`config.mk`:
```
export PLATFORM = asap7
export DESIGN_NAME = proto_rx_parser
export DESIGN_NICKNAME = d
export VERILOG_FILES = /design/src/rtl/proto_pkg.sv /design/src/rtl/proto_move_fifo.sv /design/src/rtl/proto_rx_parser.sv
export SDC_FILE = /design/constraint.sdc
export NUM_CORES = 1
export LEC_CHECK = 0
export BUFFER_PORTS_ARGS = -buffer_cell BUFx2_ASAP7_75t_R
export CAP_MARGIN = 20
export CORE_ASPECT_RATIO = 0.9
export CORE_MARGIN = 1
export CORE_UTILIZATION = 50
export CORNER = BC
export CTS_CLUSTER_SIZE = 28
export DETAILED_ROUTE_END_ITERATION = 12
export GPL_TIMING_DRIVEN = 1
export PLACE_DENSITY = 0.75
export SYNTH_ARGS = -nofsm -noshare
export SYNTH_HDL_FRONTEND = slang
export SYNTH_SLANG_ARGS = --single-unit
```
`constraint.sdc`:
```
# times in ps, capacitances in fF
create_clock -name clk -period 545 [get_ports clk]
set_clock_uncertainty 15 [all_clocks]
set_input_delay 54.5 -clock clk [delete_from_list [all_inputs] [get_ports clk]]
set_output_delay 54.5 -clock clk [all_outputs]
set_load 10 [all_outputs]
```
`src/rtl/proto_pkg.sv`:
```
// proto_pkg: tokens, error codes and parser states shared by the UART command parser
package proto_pkg;

    localparam logic [7:0] TOK_W     = 8'h77;
    localparam logic [7:0] TOK_L     = 8'h6C;
    localparam logic [7:0] TOK_C     = 8'h63;
    localparam logic [7:0] TOK_R     = 8'h72;
    localparam logic [7:0] TOK_B     = 8'h62;
    localparam logic [7:0] TOK_OPEN  = 8'h7B;
    localparam logic [7:0] TOK_CLOSE = 8'h7D;
    localparam logic [7:0] TOK_LF    = 8'h0A;
    localparam logic [7:0] TOK_0     = 8'h30;
    localparam logic [7:0] TOK_7     = 8'h37;

    localparam logic [2:0] ERR_WIDTH    = 3'd1;
    localparam logic [2:0] ERR_LENGTH   = 3'd2;
    localparam logic [2:0] ERR_COLOR    = 3'd3;
    localparam logic [2:0] ERR_MOVE     = 3'd4;
    localparam logic [2:0] ERR_OVERFLOW = 3'd5;
    localparam logic [2:0] ERR_TIMEOUT  = 3'd6;

    typedef enum logic [2:0] {
        HUNT_W,
        W_ARG,
        HUNT_L,
        L_ARG,
        HUNT_C,
        C_ARG,
        WAIT_OC,
        OPP_MOVES
    } state_t;

    // Header-hunt state that an aborted argument state falls back to
    function automatic state_t hunt_of(state_t s);
        return s == C_ARG ? HUNT_C : s == L_ARG ? HUNT_L : HUNT_W;
    endfunction

    // Board dimensions are legal from 1 up to and including the maximum
    function automatic logic in_range(logic [7:0] v, logic [7:0] max);
        return v != 8'd0 && v <= max;
    endfunction

endpackage

```
`src/rtl/proto_move_fifo.sv`:
```
// proto_move_fifo: synchronous FIFO for opponent moves; a push on a full FIFO is taken only alongside a pop
module proto_move_fifo #(
    parameter int DEPTH = 4,
    parameter int W     = 8
) (
    input  logic                     clk,
    input  logic                     rst_n,
    input  logic                     push,
    input  logic                     pop,
    input  logic [W-1:0]             din,
    output logic [W-1:0]             dout,
    output logic                     full,
    output logic                     empty,
    output logic [$clog2(DEPTH):0]   level
);

    localparam int AW = $clog2(DEPTH);

    logic [W-1:0]  mem [DEPTH];
    logic [AW-1:0] rd_ptr;
    logic [AW-1:0] wr_ptr;
    logic          do_pop;
    logic          do_push;

    assign empty   = level == '0;
    assign full    = level == (AW+1)'(DEPTH);
    assign do_pop  = pop && !empty;
    assign do_push = push && (!full || do_pop);
    assign dout    = empty ? '0 : mem[rd_ptr];

    // Storage array; no reset needed because the head is masked while empty
    always_ff @(posedge clk) begin
        if (do_push) mem[wr_ptr] <= din;
    end

    // Pointers wrap naturally because DEPTH is a power of two
    always_ff @(posedge clk or negedge rst_n) begin
        if (!rst_n) begin
            rd_ptr <= '0;
            wr_ptr <= '0;
            level  <= '0;
        end else begin
            if (do_push) wr_ptr <= wr_ptr + 1'b1;
            if (do_pop) rd_ptr <= rd_ptr + 1'b1;
            level <= level + (AW+1)'(do_push) - (AW+1)'(do_pop);
        end
    end

endmodule

```
`src/rtl/proto_rx_parser.sv`:
```
// proto_rx_parser: decodes the UART command stream into board setup, turn pulses and a move FIFO
module proto_rx_parser
    import proto_pkg::*;
#(
    parameter logic [7:0] MAX_WIDTH   = 8'd16,
    parameter logic [7:0] MAX_LENGTH  = 8'd24,
    parameter int         FIFO_DEPTH  = 4,
    parameter int         TIMEOUT_CYC = 0
) (
    input  logic                          clk,
    input  logic                          rst_n,
    input  logic                          RxD_ready,
    input  logic [7:0]                    RxD_data,
    output logic [7:0]                    width,
    output logic                          width_valid,
    output logic [7:0]                    length,
    output logic                          length_valid,
    output logic                          red,
    output logic                          blue,
    output logic                          color_valid,
    output logic                          opp_start,
    output logic                          me_start,
    output logic [7:0]                    mv_data,
    output logic                          mv_valid,
    input  logic                          mv_ready,
    output logic [$clog2(FIFO_DEPTH):0]   mv_level,
    output logic                          err_valid,
    output logic [2:0]                    err_code
);

    localparam logic [31:0] TO = 32'(TIMEOUT_CYC);

    state_t      state;
    logic [31:0] tcnt;
    logic        byte_in;
    logic        in_arg;
    logic        is_move;
    logic        push;
    logic        pop;
    logic        full;
    logic        empty;
    logic        overflow;
    logic        tmo;

    assign byte_in  = RxD_ready && RxD_data != TOK_LF;
    assign in_arg   = state inside {W_ARG, L_ARG, C_ARG};
    assign is_move  = RxD_data >= TOK_0 && RxD_data <= TOK_7;
    assign push     = byte_in && state == OPP_MOVES && is_move;
    assign pop      = mv_valid && mv_ready;
    assign overflow = push && full && !pop;
    assign tmo      = TO != '0 && in_arg && !RxD_ready && tcnt == TO - 1;
    assign mv_valid = !empty;

    proto_move_fifo #(
        .DEPTH (FIFO_DEPTH),
        .W     (8)
    ) u_fifo (
        .clk   (clk),
        .rst_n (rst_n),
        .push  (push),
        .pop   (pop),
        .din   (RxD_data),
        .dout  (mv_data),
        .full  (full),
        .empty (empty),
        .level (mv_level)
    );

    // Idle-cycle counter: runs only while waiting for an argument, any received byte restarts it
    always_ff @(posedge clk or negedge rst_n) begin
        if (!rst_n) tcnt <= '0;
        else tcnt <= (TO == '0 || !in_arg || RxD_ready || tmo) ? '0 : tcnt + 1'b1;
    end

    // Command FSM with registered setup fields, turn pulses and error reporting
    always_ff @(posedge clk or negedge rst_n) begin
        if (!rst_n) begin
            state        <= HUNT_W;
            width        <= '0;
            width_valid  <= 1'b0;
            length       <= '0;
            length_valid <= 1'b0;
            red          <= 1'b0;
            blue         <= 1'b0;
            color_valid  <= 1'b0;
            opp_start    <= 1'b0;
            me_start     <= 1'b0;
            err_valid    <= 1'b0;
            err_code     <= '0;
        end else begin
            err_valid <= 1'b0;
            opp_start <= 1'b0;
            me_start  <= 1'b0;
            if (tmo) begin
                err_valid <= 1'b1;
                err_code  <= ERR_TIMEOUT;
                state     <= hunt_of(state);
            end else if (byte_in) begin
                case (state)
                    HUNT_W: if (RxD_data == TOK_W) state <= W_ARG;
                    W_ARG: begin
                        if (in_range(RxD_data, MAX_WIDTH)) begin
                            width       <= RxD_data;
                            width_valid <= 1'b1;
                            state       <= HUNT_L;
                        end else begin
                            err_valid <= 1'b1;
                            err_code  <= ERR_WIDTH;
                            state     <= HUNT_W;
                        end
                    end
                    HUNT_L: if (RxD_data == TOK_L) state <= L_ARG;
                    L_ARG: begin
                        if (in_range(RxD_data, MAX_LENGTH)) begin
                            length       <= RxD_data;
                            length_valid <= 1'b1;
                            state        <= HUNT_C;
                        end else begin
                            err_valid <= 1'b1;
                            err_code  <= ERR_LENGTH;
                            state     <= HUNT_L;
                        end
                    end
                    HUNT_C: if (RxD_data == TOK_C) state <= C_ARG;
                    C_ARG: begin
                        if (RxD_data == TOK_R || RxD_data == TOK_B) begin
                            red         <= RxD_data == TOK_R;
                            blue        <= RxD_data == TOK_B;
                            color_valid <= 1'b1;
                            state       <= WAIT_OC;
                        end else begin
                            err_valid <= 1'b1;
                            err_code  <= ERR_COLOR;
                            state     <= HUNT_C;
                        end
                    end
                    WAIT_OC: begin
                        if (RxD_data == TOK_OPEN) begin
                            opp_start <= 1'b1;
                            state     <= OPP_MOVES;
                        end
                    end
                    OPP_MOVES: begin
                        if (RxD_data == TOK_CLOSE) begin
                            me_start <= 1'b1;
                            state    <= WAIT_OC;
                        end else if (!is_move) begin
                            err_valid <= 1'b1;
                            err_code  <= ERR_MOVE;
                        end else if (overflow) begin
                            err_valid <= 1'b1;
                            err_code  <= ERR_OVERFLOW;
                        end
                    end
                endcase
            end
        end
    end

endmodule
```
==> results by group, run 1 <==
Outcome
  • Outcome: complete, no violations

Die
  • Row count: 34
  • Starting Density: 51.3%
  • Total Die Area: 141 um2
  • Die X-Extent: 12.4 um
  • I/O pin cnt: 51
  • Vertical extent of the die: 11.3 um
  • Floorplan core area: 94.7 um2

Yosys
  • Synthesis warning total: 1
  • Proportion of synthesized chip area in sequential cells: 48.1%
  • Distinct cell type count of the synthesized netlist: 35
  • Post-synthesis area per instance: 0.137 um2
  • Synthesized cell area: 48.6 um2
  • Post-synthesis register bit count: 69
  • Gate count of the mapped netlist: 354

Route
  • Count of nets left with antenna violations after detail routing: 0
  • Drt total wl: 827 um
  • Count of routing violations after the opening detailed-route iteration: 65
  • Average wire per cell in the routed design: 1.64 um
  • Routed vias: 3209
  • Vias/cell: 6.35
  • DRC: 0
  • First-pass iteration count of the detailed router: 2

Global route
  • GRT Overall Usage: 7.46%
  • Maximum number of pins on one net before global-route repair: 38
  • Number of global-route vias before repair: 3001
  • M4 demand-to-capacity share in global routing: 3.00%
  • Routing layer with the top usage in global route: M2
  • Leftover overflow at the end of global routing: 0
  • First-pass GRT wire length: 1.35 mm
  • M3 track demand over resource: 14.5%
  • Global routing M2 resource utilization: 16.6%

Timing
  • Unrepaired setup endpoints after global routing: false
  • Minimum period implied by the final worst setup slack: 346 ps
  • Setup violators final: 0
  • Max-slew violation count: 0
  • Slew at the pin with the worst max-slew slack: 206 ps
  • Sum of negative setup slack: 0 ps
  • Final worst path period share: 63.4%
  • Final Hold Slack: 6.39 ps
  • Fmax achieved: 2890 MHz
  • Hold Violations, Final: 0
  • Slew headroom: 35.5%

CTS
  • Largest buffer count on any clock path: 2
  • TritonCTS clock tree: built
  • CTS H-tree lvls: 3
  • CTS Sinks: 69
  • Clk Latency, worst-skew pair: 48 ps
  • Number of buffers inserted by hold repair at cts: 0
  • Post-CTS Repair Setup Buffers: 0
  • CTS root buf: BUFx2_ASAP7_75t_R
  • Clock-pin slew on the worst setup and hold paths: 28 ps
  • Cts repair resizes: 0
  • Clock buffers created by TritonCTS: 9

Worst setup path
  • Start of the worst register-to-register path: u_fifo.level[1]$_DFF_PN0_
  • Data required time of the worst path: 476 ps
  • Capturing element type of the critical path: primary output
  • Critical path arrival: 276 ps
  • Crit path kind: register to primary output
  • Biggest fanout along the worst timing path: 34
  • Origin of the worst setup path: u_fifo.rd_ptr[0]$_DFFE_PN0P_
  • CP startpoint kind: register

Power and ir drop
  • Total power of the final layout: 0.000654 W
  • Peak ir drop on the vdd network: 5.20 mV
  • P per Cell Area: 11700 nW/um2
  • Static leakage power: 31.5 nW

Finish
  • Filler Cell Count: 537
  • Layout net count: 445
  • Top library cells by usage in the layout, fill and taps aside: INVx1_ASAP7_75t_R, BUFx2_ASAP7_75t_R, NAND2x1_ASAP7_75t_R, DFFASRHQNx1_ASAP7_75t_R, TIEHIx1_ASAP7_75t_R
  • Combined area of the multi-input logic cells: 20.6 um2
  • Leading cell type in the layout, fill and taps excluded: INVx1_ASAP7_75t_R
  • Fraction of final layout cells sized beyond drive strength 1: 30.7%
  • Post-layout util: 59.0%
  • Summed area of non-filler cells in the final layout: 55.9 um2
  • Register area: 23.4 um2
  • Growth of design area from synthesis to finish: 15.1%
  • Diodes inserted: 0

Place
  • Detail Placement HPWL: 604 um
  • Number of port buffers: 50
  • Last weighted congestion value of the routability-driven placer: 0.532
  • Placement Cell Area: 54.0 um2

Hold path
  • Path class of the lowest-slack min-delay path: input pin to asynchronous set/reset pin

Flow run
  • Max-capacitance violation count: 0
[through the flow]
| stage | setup WS (ps) | instances |
|---|---|---|
| 2_1_floorplan | 271 | 390 |
| 3_3_place_gp | 259 | 489 |
| 3_5_place_dp | 255 | 489 |
| 4_1_cts | 204 | 505 |
| 5_1_grt | 190 | 505 |
| 6_report | 199 | 505 |
[cell type report]
cell class / count / area share (%)
inverter: 63 / 4.96
clock inverter: 4 / 0.574
tap: 68 / 3.55
tie: 37 / 2.90
timing repair buffer: 50 / 6.52
sequential: 69 / 41.8
multi-input combinational: 202 / 36.8
clock buffer: 12 / 2.87
[cell families (layout without fill, tap and decap cells)]
logic type	count (synthesis)	in the layout	synth area share, %
DFF	69	69	48.1
other	1	37	0.0901
AOI/OAI and AO/OA	63	63	13.6
adders and majority gates	1	1	0.420
buffers and inverters	82	129	9.43
xor gates and xnor gates	9	9	2.97
and+or+nand+nor	129	129	25.4
[cell usage after synthesis]
master                   count  area, um2
XNOR2x2_ASAP7_75t_R          8       1.28
DFFHQNx1_ASAP7_75t_R        32       9.33
AO21x2_ASAP7_75t_R           1      0.102
AO33x2_ASAP7_75t_R           1      0.146
AND2x2_ASAP7_75t_R          13       1.14
OA211x2_ASAP7_75t_R         16       1.87
OAI21x1_ASAP7_75t_R          2      0.233
BUFx3_ASAP7_75t_R            4      0.350
OR2x2_ASAP7_75t_R            1     0.0875
AND5x2_ASAP7_75t_R           1      0.292
INVx2_ASAP7_75t_R            1     0.0583
AND4x1_ASAP7_75t_R           4      0.408
XOR2x2_ASAP7_75t_R           1      0.160
AND3x1_ASAP7_75t_R          15       1.31
DFFASRHQNx1_ASAP7_75t_R     37       14.0
BUFx2_ASAP7_75t_R           10      0.729
AND3x4_ASAP7_75t_R           1      0.204
NOR3x1_ASAP7_75t_R           3      0.481
AOI21x1_ASAP7_75t_R          2      0.233
AND2x4_ASAP7_75t_R           1      0.146
OR3x2_ASAP7_75t_R            1      0.102
NOR2x2_ASAP7_75t_R           1      0.146
OR4x2_ASAP7_75t_R            2      0.233
FAx1_ASAP7_75t_R             1      0.204
BUFx6f_ASAP7_75t_R           5      0.729
AOI211x1_ASAP7_75t_R         2      0.350
OR3x1_ASAP7_75t_R            7      0.612
AND5x1_ASAP7_75t_R           5      0.583
NOR2x1_ASAP7_75t_R          30       2.62
AO21x1_ASAP7_75t_R          20       1.75
OA21x2_ASAP7_75t_R          19       1.94
NAND2x1_ASAP7_75t_R         37       3.24
INVx1_ASAP7_75t_R           62       2.71
OR4x1_ASAP7_75t_R            7      0.714
TIEHIx1_ASAP7_75t_R          1     0.0437
[layer usage]
| metal | vias to the layer above | wire length, um |
|---|---|---|
| M5 | 0 | 32 |
| M4 | 41 | 83 |
| M7 | - | 0 |
| M1 | 1254 | - |
| M3 | 187 | 397 |
| M2 | 1727 | 313 |
| M6 | 0 | 0 |
[report_power, final]
part | switching (W) | total (W) | internal [W]
logic | 0.000167 | 0.000279 | 0.000112
clock network | 0.0000733 | 0.000151 | 0.0000775
registers | 0.0000337 | 0.000224 | 0.000190
[sequential cells by signal, indices dropped and copies added (netlist names), 2 cells and up]
signal,count
err_code,3
u_fifo.level,3
length,8
u_fifo.mem,32
state,3
width,8
u_fifo.wr_ptr,2
u_fifo.rd_ptr,2
[final timing paths]
path	end	slack, ps	cells after the start
worst max-delay path	mv_data[2]	199	4
worst min-delay path	width_valid$_DFFE_PN0P_	6	1
worst max register to register	u_fifo.level[2]$_DFF_PN0_	261	9
worst min register to register	u_fifo.mem[3][4]$_DFFE_PP_	20	1
max in group asynchronous	length[0]$_DFFE_PN0P_	479	1
min in group clk	width[3]$_DFFE_PN0P_	12	2
[worst max-delay path, stage by stage, from the launching register on]
cell and delay [ps]:
DFFASRHQNx1_ASAP7_75t_R 120, NAND2x1_ASAP7_75t_R 32, OA211x2_ASAP7_75t_R 23, OA21x2_ASAP7_75t_R 17
BUFx2_ASAP7_75t_R 26
No activity file was read; power rests on OpenSTA's default activity.
==> run 2: changes to the inputs <==
==> constraint.sdc (replaced) <==
# times in ps, capacitances in fF
create_clock -name clk -period 340 [get_ports clk]
set_clock_uncertainty 15 [all_clocks]
set_input_delay 34 -clock clk [delete_from_list [all_inputs] [get_ports clk]]
set_output_delay 34 -clock clk [all_outputs]
set_load 10 [all_outputs]
==> run 2 against run 1 <==
- sequential power up 53%
- critical endpoint is now mv_data[0]
- setup slack lost 150 ps
- first-iteration DRC count up 26%
- cell area rose by 1.1%
- sequential share of layout area fell by 0.44 points
- the flow now finishes with violations (hold timing)
- combinational power is 69% higher
- highest routed layer unchanged
- critical path depth up 1
==> results by group, run 2 (synthesis gave the netlist of run 1 again) <==
Power and ir drop
  • Static leakage power: 31.8 nW (was 31.5 nW)
  • Total power of the final layout: 0.00104 W (was 0.000654 W)
  • P per Cell Area: 18400 nW/um2 (was 11700 nW/um2)
  • Peak ir drop on the vdd network: 11.8 mV (was 5.20 mV)

Timing
  • Minimum period implied by the final worst setup slack: 292 ps
  • Slew headroom: 57.3% (was 35.5%)
  • Max-slew violation count: 0 (unchanged)
  • Unrepaired setup endpoints after global routing: false (unchanged)
  • Sum of negative setup slack: 0 ps (unchanged)
  • Hold Violations, Final: 5 (was 0)
  • Setup violators final: 0 (unchanged)
  • Fmax achieved: 3420 MHz
  • Slew at the pin with the worst max-slew slack: 137 ps (was 206 ps)
  • Final Hold Slack: -5.10 ps (was 6.39 ps)
  • Final worst path period share: 85.9%

Place
  • Detail Placement HPWL: 597 um (was 604 um)
  • Placement Cell Area: 54.1 um2 (was 54.0 um2)
  • Last weighted congestion value of the routability-driven placer: 0.554 (was 0.532)
  • Number of port buffers: 50 (unchanged)

Die
  • I/O pin cnt: 51 (unchanged)
  • Vertical extent of the die: 11.3 um (unchanged)
  • Row count: 34 (unchanged)
  • Die X-Extent: 12.4 um (unchanged)
  • Total Die Area: 141 um2 (unchanged)
  • Floorplan core area: 94.7 um2 (unchanged)
  • Starting Density: 51.3% (unchanged)

Global route
  • Number of global-route vias before repair: 3015 (was 3001)
  • GRT Overall Usage: 7.40% (was 7.46%)
  • First-pass GRT wire length: 1.33 mm (was 1.35 mm)
  • Maximum number of pins on one net before global-route repair: 38 (unchanged)
  • Leftover overflow at the end of global routing: 0 (unchanged)

Route
  • Vias/cell: 6.25 (was 6.35)
  • Routed vias: 3213 (was 3209)
  • Count of nets left with antenna violations after detail routing: 0 (unchanged)
  • Drt total wl: 816 um (was 827 um)
  • Wire length on M4: 81 um (was 83 um)
  • Post-route M2 wirelength: 315 um (was 313 um)
  • Average wire per cell in the routed design: 1.59 um (was 1.64 um)
  • Routed length on M3: 387 um (was 397 um)
  • Count of routing violations after the opening detailed-route iteration: 82 (was 65)
  • First-pass iteration count of the detailed router: 4 (was 2)
  • DRC: 0 (unchanged)

Worst setup path
  • Total buffers and inverters traversed by the critical path: 2 (was 1)
  • Crit path kind: register to primary output (unchanged)
  • Data required time of the worst path: 291 ps (was 476 ps)
  • Series of cell instances along the critical path: BUFx6f, NAND2x1, OA211x2, OA21x2, BUFx2 (was NAND2x1, OA211x2, OA21x2, BUFx2)
  • Capturing element type of the critical path: primary output (unchanged)
  • Delay contributed by the slowest stage of the critical path: 78 ps (was 120 ps)
  • Crit-path slowest cell: DFFASRHQNx1_ASAP7_75t_R (unchanged)
  • Family with the most delay on the worst path: flip-flops (unchanged)
  • Critical path arrival: 243 ps (was 276 ps)
  • Register-to-Register Path Depth: 9 (unchanged)
  • CP startpoint kind: register (unchanged)
  • Biggest fanout along the worst timing path: 22 (was 34)
  • Depth of the critical timing path with buffers and inverters included: 5 (was 4)

CTS
  • CTS H-tree lvls: 3 (unchanged)
  • Clock-pin slew on the worst setup and hold paths: 28 ps (about the same)
  • Clock buffers created by TritonCTS: 9 (unchanged)
  • CTS Sinks: 69 (unchanged)
  • CTS root buf: BUFx2_ASAP7_75t_R (unchanged)
  • TritonCTS clock tree: built (unchanged)
  • Largest buffer count on any clock path: 2 (unchanged)
  • Clk Latency, worst-skew pair: 47 ps (was 48 ps)
  • Cts repair resizes: 0 (unchanged)

Outcome
  • Outcome: finished, violations left (was complete, no violations)
  • Violations in the final reports: hold timing

Finish
  • Layout net count: 454 (was 445)
  • Fraction of final layout cells sized beyond drive strength 1: 32.1% (was 30.7%)
  • Growth of design area from synthesis to finish: 16.3% (was 15.1%)
  • Leading cell type in the layout, fill and taps excluded: BUFx2_ASAP7_75t_R (was INVx1_ASAP7_75t_R)
  • Summed area of non-filler cells in the final layout: 56.5 um2 (was 55.9 um2)
  • Flip-flop count of the largest register after layout: 32 (unchanged)
  • Top library cells by usage in the layout, fill and taps aside: BUFx2_ASAP7_75t_R, INVx1_ASAP7_75t_R, NAND2x1_ASAP7_75t_R, DFFASRHQNx1_ASAP7_75t_R, TIEHIx1_ASAP7_75t_R (was INVx1_ASAP7_75t_R, BUFx2_ASAP7_75t_R, NAND2x1_ASAP7_75t_R, DFFASRHQNx1_ASAP7_75t_R, TIEHIx1_ASAP7_75t_R)
  • Diodes inserted: 0 (unchanged)
  • Top register by number of flip-flops: u_fifo.mem (unchanged)
  • Largest registers in the final layout: u_fifo.mem (32), length (8), width (8) (unchanged)

Hold path
  • Path class of the lowest-slack min-delay path: input pin to asynchronous set/reset pin (unchanged)

Flow run
  • Max-capacitance violation count: 0 (unchanged)
## run 2: worst paths after layout
path,end,slack [ps],from
setup / recovery,mv_data[0],48,u_fifo.rd_ptr[0]$_DFFE_PN0P_
setup reg to reg,u_fifo.level[2]$_DFF_PN0_,55,u_fifo.level[1]$_DFF_PN0_
hold / removal,width_valid$_DFFE_PN0P_,-5,rst_n
max in group asynchronous,u_fifo.wr_ptr[0]$_DFFE_PN0P_,277,rst_n
hold reg to reg,u_fifo.mem[3][5]$_DFFE_PP_,20,u_fifo.mem[3][5]$_DFFE_PP_
min in group clk,width[2]$_DFFE_PN0P_,6,RxD_data[2]
## run 2: metal layers
metal	track usage, %	vias to the layer above	share of wire [%]
M1	-	1272	-
M5	2.42	0	3.9
M7	0	-	0
M6	0	0	0
M3	14.3	184	47
M2	16.5	1713	39
M4	3.20	44	9.9
## run 2: layout make-up
class                   instances  area (um2)
fillers                       507        38.2
flip-flops and latches         69        23.4
multi-input cells             202        20.6
repair buffers                 59        4.37
inverters                      63        2.77
well taps                      68        1.98
tie cells                      37        1.62
clock buffers                  11        1.33
clock inverters                 5       0.467
## run 2: repair_timing
action                                  CTS  global route
endpoints found under the setup margin    0             0
hold buffers                              8             0
setup buffers                             0             0
endpoints found under the hold margin    53             0
## run 2: power by group
part           leakage, nW  switching, W  internal, W  total, W
registers             8.70     0.0000375     0.000305  0.000342
logic                 21.7      0.000287     0.000185  0.000472
clock network         1.44      0.000123     0.000106  0.000228
## run 2: stage by stage
step	util [%]	std cells	setup WS, ps	hold slack, ps
final	59.7	514	47.8	-5.10
after global routing	59.7	514	39.5	1.01
after CTS	59.7	514	49.1	1.68
after detailed placement	57.1	490	58.0	19.1
after global placement	57.1	490	65.1	19.2
after floorplan	-	390	66.2	2.10
==> run 3: changes to the inputs <==
--- a/config.mk
+++ b/config.mk
@@ -15,6 +15,7 @@
 export DETAILED_ROUTE_END_ITERATION = 12
 export GPL_TIMING_DRIVEN = 1
 export PLACE_DENSITY = 0.75
+export RECOVER_POWER = 50
 export SYNTH_ARGS = -nofsm -noshare
 export SYNTH_HDL_FRONTEND = slang
 export SYNTH_SLANG_ARGS = --single-unit
==> run 3 against run 2 <==
- first-iteration DRC count up 26%
- final cell count unchanged
- flip-flop and latch count stayed put
- the run still ends with hold timing unresolved
- critical path depth unchanged
- register-to-register slack is essentially flat
- routed wire length is 0.61% lower
- fmax hardly changed
- die area unchanged
==> results by group, run 3 (synthesis gave the netlist of run 1 again) <==
Outcome
  • Outcome: finished, violations left (unchanged)
  • Violations in the final reports: hold timing (unchanged)

Timing
  • Sum of negative setup slack: 0 ps (unchanged)
  • Max-slew violation count: 0 (unchanged)
  • Fmax achieved: 3420 MHz (about the same)
  • Hold Violations, Final: 6 (was 5)
  • Slew headroom: 56.6% (was 57.3%)
  • Slew at the pin with the worst max-slew slack: 139 ps (was 137 ps)
  • Final Hold Slack: -5.97 ps (was -5.10 ps)
  • Minimum period implied by the final worst setup slack: 292 ps (about the same)
  • Unrepaired setup endpoints after global routing: false (unchanged)
  • Final worst path period share: 86.0% (was 85.9%)
  • Setup violators final: 0 (unchanged)

CTS
  • CTS H-tree lvls: 3 (unchanged)
  • Largest buffer count on any clock path: 2 (unchanged)
  • Clk Latency, worst-skew pair: 47 ps (about the same)
  • Clock buffers created by TritonCTS: 9 (unchanged)
  • CTS root buf: BUFx2_ASAP7_75t_R (unchanged)
  • TritonCTS clock tree: built (unchanged)
  • Post-CTS Repair Setup Buffers: 0 (unchanged)
  • CTS Sinks: 69 (unchanged)
  • Clock-pin slew on the worst setup and hold paths: 28 ps (about the same)

Route
  • Average wire per cell in the routed design: 1.58 um (was 1.59 um)
  • Drt total wl: 811 um (was 816 um)
  • Vias/cell: 6.17 (was 6.25)
  • Wire length on M4: 78 um (was 81 um)
  • First-pass iteration count of the detailed router: 4 (unchanged)
  • Count of routing violations after the opening detailed-route iteration: 103 (was 82)
  • Routed vias: 3170 (was 3213)
  • Routed length on M3: 387 um (unchanged)
  • DRC: 0 (unchanged)
  • Post-route M2 wirelength: 314 um (was 315 um)
  • Count of nets left with antenna violations after detail routing: 0 (unchanged)

Worst setup path
  • Critical path arrival: 243 ps (about the same)
  • Delay contributed by the slowest stage of the critical path: 78 ps (about the same)
  • Data required time of the worst path: 291 ps (about the same)
  • Start of the worst register-to-register path: u_fifo.level[1]$_DFF_PN0_ (unchanged)
  • R2r endpoint: u_fifo.level[2]$_DFF_PN0_ (unchanged)
  • CP startpoint kind: register (unchanged)
  • Crit-path slowest cell: DFFASRHQNx1_ASAP7_75t_R (unchanged)
  • Origin of the worst setup path: u_fifo.rd_ptr[0]$_DFFE_PN0P_ (unchanged)
  • Register-to-Register Path Depth: 9 (unchanged)
  • Family with the most delay on the worst path: flip-flops (unchanged)
  • Capturing element type of the critical path: primary output (unchanged)
  • Crit path kind: register to primary output (unchanged)
  • Reg2Reg Setup Slack: 56 ps (was 55 ps)
  • Total buffers and inverters traversed by the critical path: 2 (unchanged)
  • Series of cell instances along the critical path: BUFx6f, NAND2x1, OA211x2, OA21x2, BUFx2 (unchanged)
  • Biggest fanout along the worst timing path: 22 (unchanged)

Die
  • Die X-Extent: 12.4 um (unchanged)
  • Floorplan core area: 94.7 um2 (unchanged)
  • Starting Density: 51.3% (unchanged)
  • Vertical extent of the die: 11.3 um (unchanged)
  • Row count: 34 (unchanged)
  • Total Die Area: 141 um2 (unchanged)
  • I/O pin cnt: 51 (unchanged)

Finish
  • Diodes inserted: 0 (unchanged)
  • Non-filler instance count after layout: 514 (unchanged)
  • Layout net count: 454 (unchanged)
  • Top register by number of flip-flops: u_fifo.mem (unchanged)
  • Top library cells by usage in the layout, fill and taps aside: BUFx2_ASAP7_75t_R, INVx1_ASAP7_75t_R, NAND2x1_ASAP7_75t_R, DFFASRHQNx1_ASAP7_75t_R, TIEHIx1_ASAP7_75t_R (unchanged)
  • Flip-flop count of the largest register after layout: 32 (unchanged)
  • Summed area of non-filler cells in the final layout: 56.4 um2 (was 56.5 um2)
  • Register area: 23.4 um2 (unchanged)
  • Leading cell type in the layout, fill and taps excluded: BUFx2_ASAP7_75t_R (unchanged)
  • Largest registers in the final layout: u_fifo.mem (32), length (8), width (8) (unchanged)
  • Combined area of the multi-input logic cells: 20.5 um2 (was 20.6 um2)
  • Filler Cell Count: 507 (unchanged)
  • Fraction of final layout cells sized beyond drive strength 1: 31.8% (was 32.1%)
  • Growth of design area from synthesis to finish: 16.1% (was 16.3%)

Place
  • Placement Cell Area: 54.1 um2 (unchanged)
  • Number of port buffers: 50 (unchanged)
  • Detail Placement HPWL: 597 um (unchanged)
  • Last weighted congestion value of the routability-driven placer: 0.554 (unchanged)
  • Cells after DPL: 490 (unchanged)

Power and ir drop
  • Total power of the final layout: 0.00104 W (about the same)
  • P per Cell Area: 18500 nW/um2 (was 18400 nW/um2)
  • Static leakage power: 31.7 nW (was 31.8 nW)
  • Peak ir drop on the vdd network: 11.8 mV (about the same)

Global route
  • Maximum number of pins on one net before global-route repair: 38 (unchanged)
  • First-pass GRT wire length: 1.33 mm (unchanged)
  • Number of global-route vias before repair: 3015 (unchanged)
  • Leftover overflow at the end of global routing: 0 (unchanged)
  • GRT Overall Usage: 7.40% (unchanged)

Hold path
  • Path class of the lowest-slack min-delay path: input pin to asynchronous set/reset pin (unchanged)

Flow run
  • Max-capacitance violation count: 0 (unchanged)
==> run 3: how the worst max path moves through the flow <==
stage | endpoint | slack (ps) | cells after the start
6_report | mv_data[0] | 48 | 5
5_1_grt | mv_data[2] | 39 | 5
4_1_cts | mv_data[0] | 49 | 5
3_5_place_dp | u_fifo.level[2]$_DFF_PN0_ | 58 | 9
3_3_place_gp | u_fifo.level[2]$_DFF_PN0_ | 65 | 9
2_1_floorplan | u_fifo.level[2]$_DFF_PN0_ | 66 | 9
==> run 3: cell type report <==
cell class / count / area share [%]
tap: 68 / 3.52
clock buffer: 11 / 2.35
multi-input combinational: 202 / 36.3
sequential: 69 / 41.4
inverter: 63 / 4.91
tie: 37 / 2.87
clock inverter: 5 / 0.828
timing repair buffer: 59 / 7.76
==> run 3: metal layers <==
layer	share of wire, %	vias to the layer above	GRT usage, %
M7	0	-	0
M2	39	1694	16.5
M4	9.6	43	3.20
M6	0	0	0
M3	48	161	14.3
M5	3.8	0	2.42
M1	-	1272	-
==> run 3: power breakdown <==
part	internal (W)	total, W	switching (W)
clock	0.000106	0.000228	0.000123
sequential	0.000305	0.000342	0.0000374
combinational	0.000185	0.000472	0.000286
total	0.000595	0.00104	0.000447
==> run 3: repair_timing <==
action                                  in CTS  in global routing
endpoints found under the setup margin       0                  0
hold buffers                                 8                  0
endpoints found under the hold margin       53                  0
resized for setup                            0                  0
==> run 3: per-stage QoR <==
stage / utilization, % / setup slack (ps)
2_1_floorplan: - / 66.2
3_3_place_gp: 57.1 / 65.1
3_5_place_dp: 57.1 / 58.0
4_1_cts: 59.7 / 49.1
5_1_grt: 59.5 / 39.5
6_report: 59.5 / 47.6
==> run 3: worst reg2reg max path: stages (launching register included) <==
cell and delay, ps:
DFFASRHQNx1_ASAP7_75t_R 56, INVx1_ASAP7_75t_R 15, OR3x1_ASAP7_75t_R 43, AND2x2_ASAP7_75t_R 27
NAND2x1_ASAP7_75t_R 16, OAI21x1_ASAP7_75t_R 15, AND2x2_ASAP7_75t_R 19, FAx1_ASAP7_75t_R 17
XNOR2x2_ASAP7_75t_R 29, XNOR2x2_ASAP7_75t_R 20
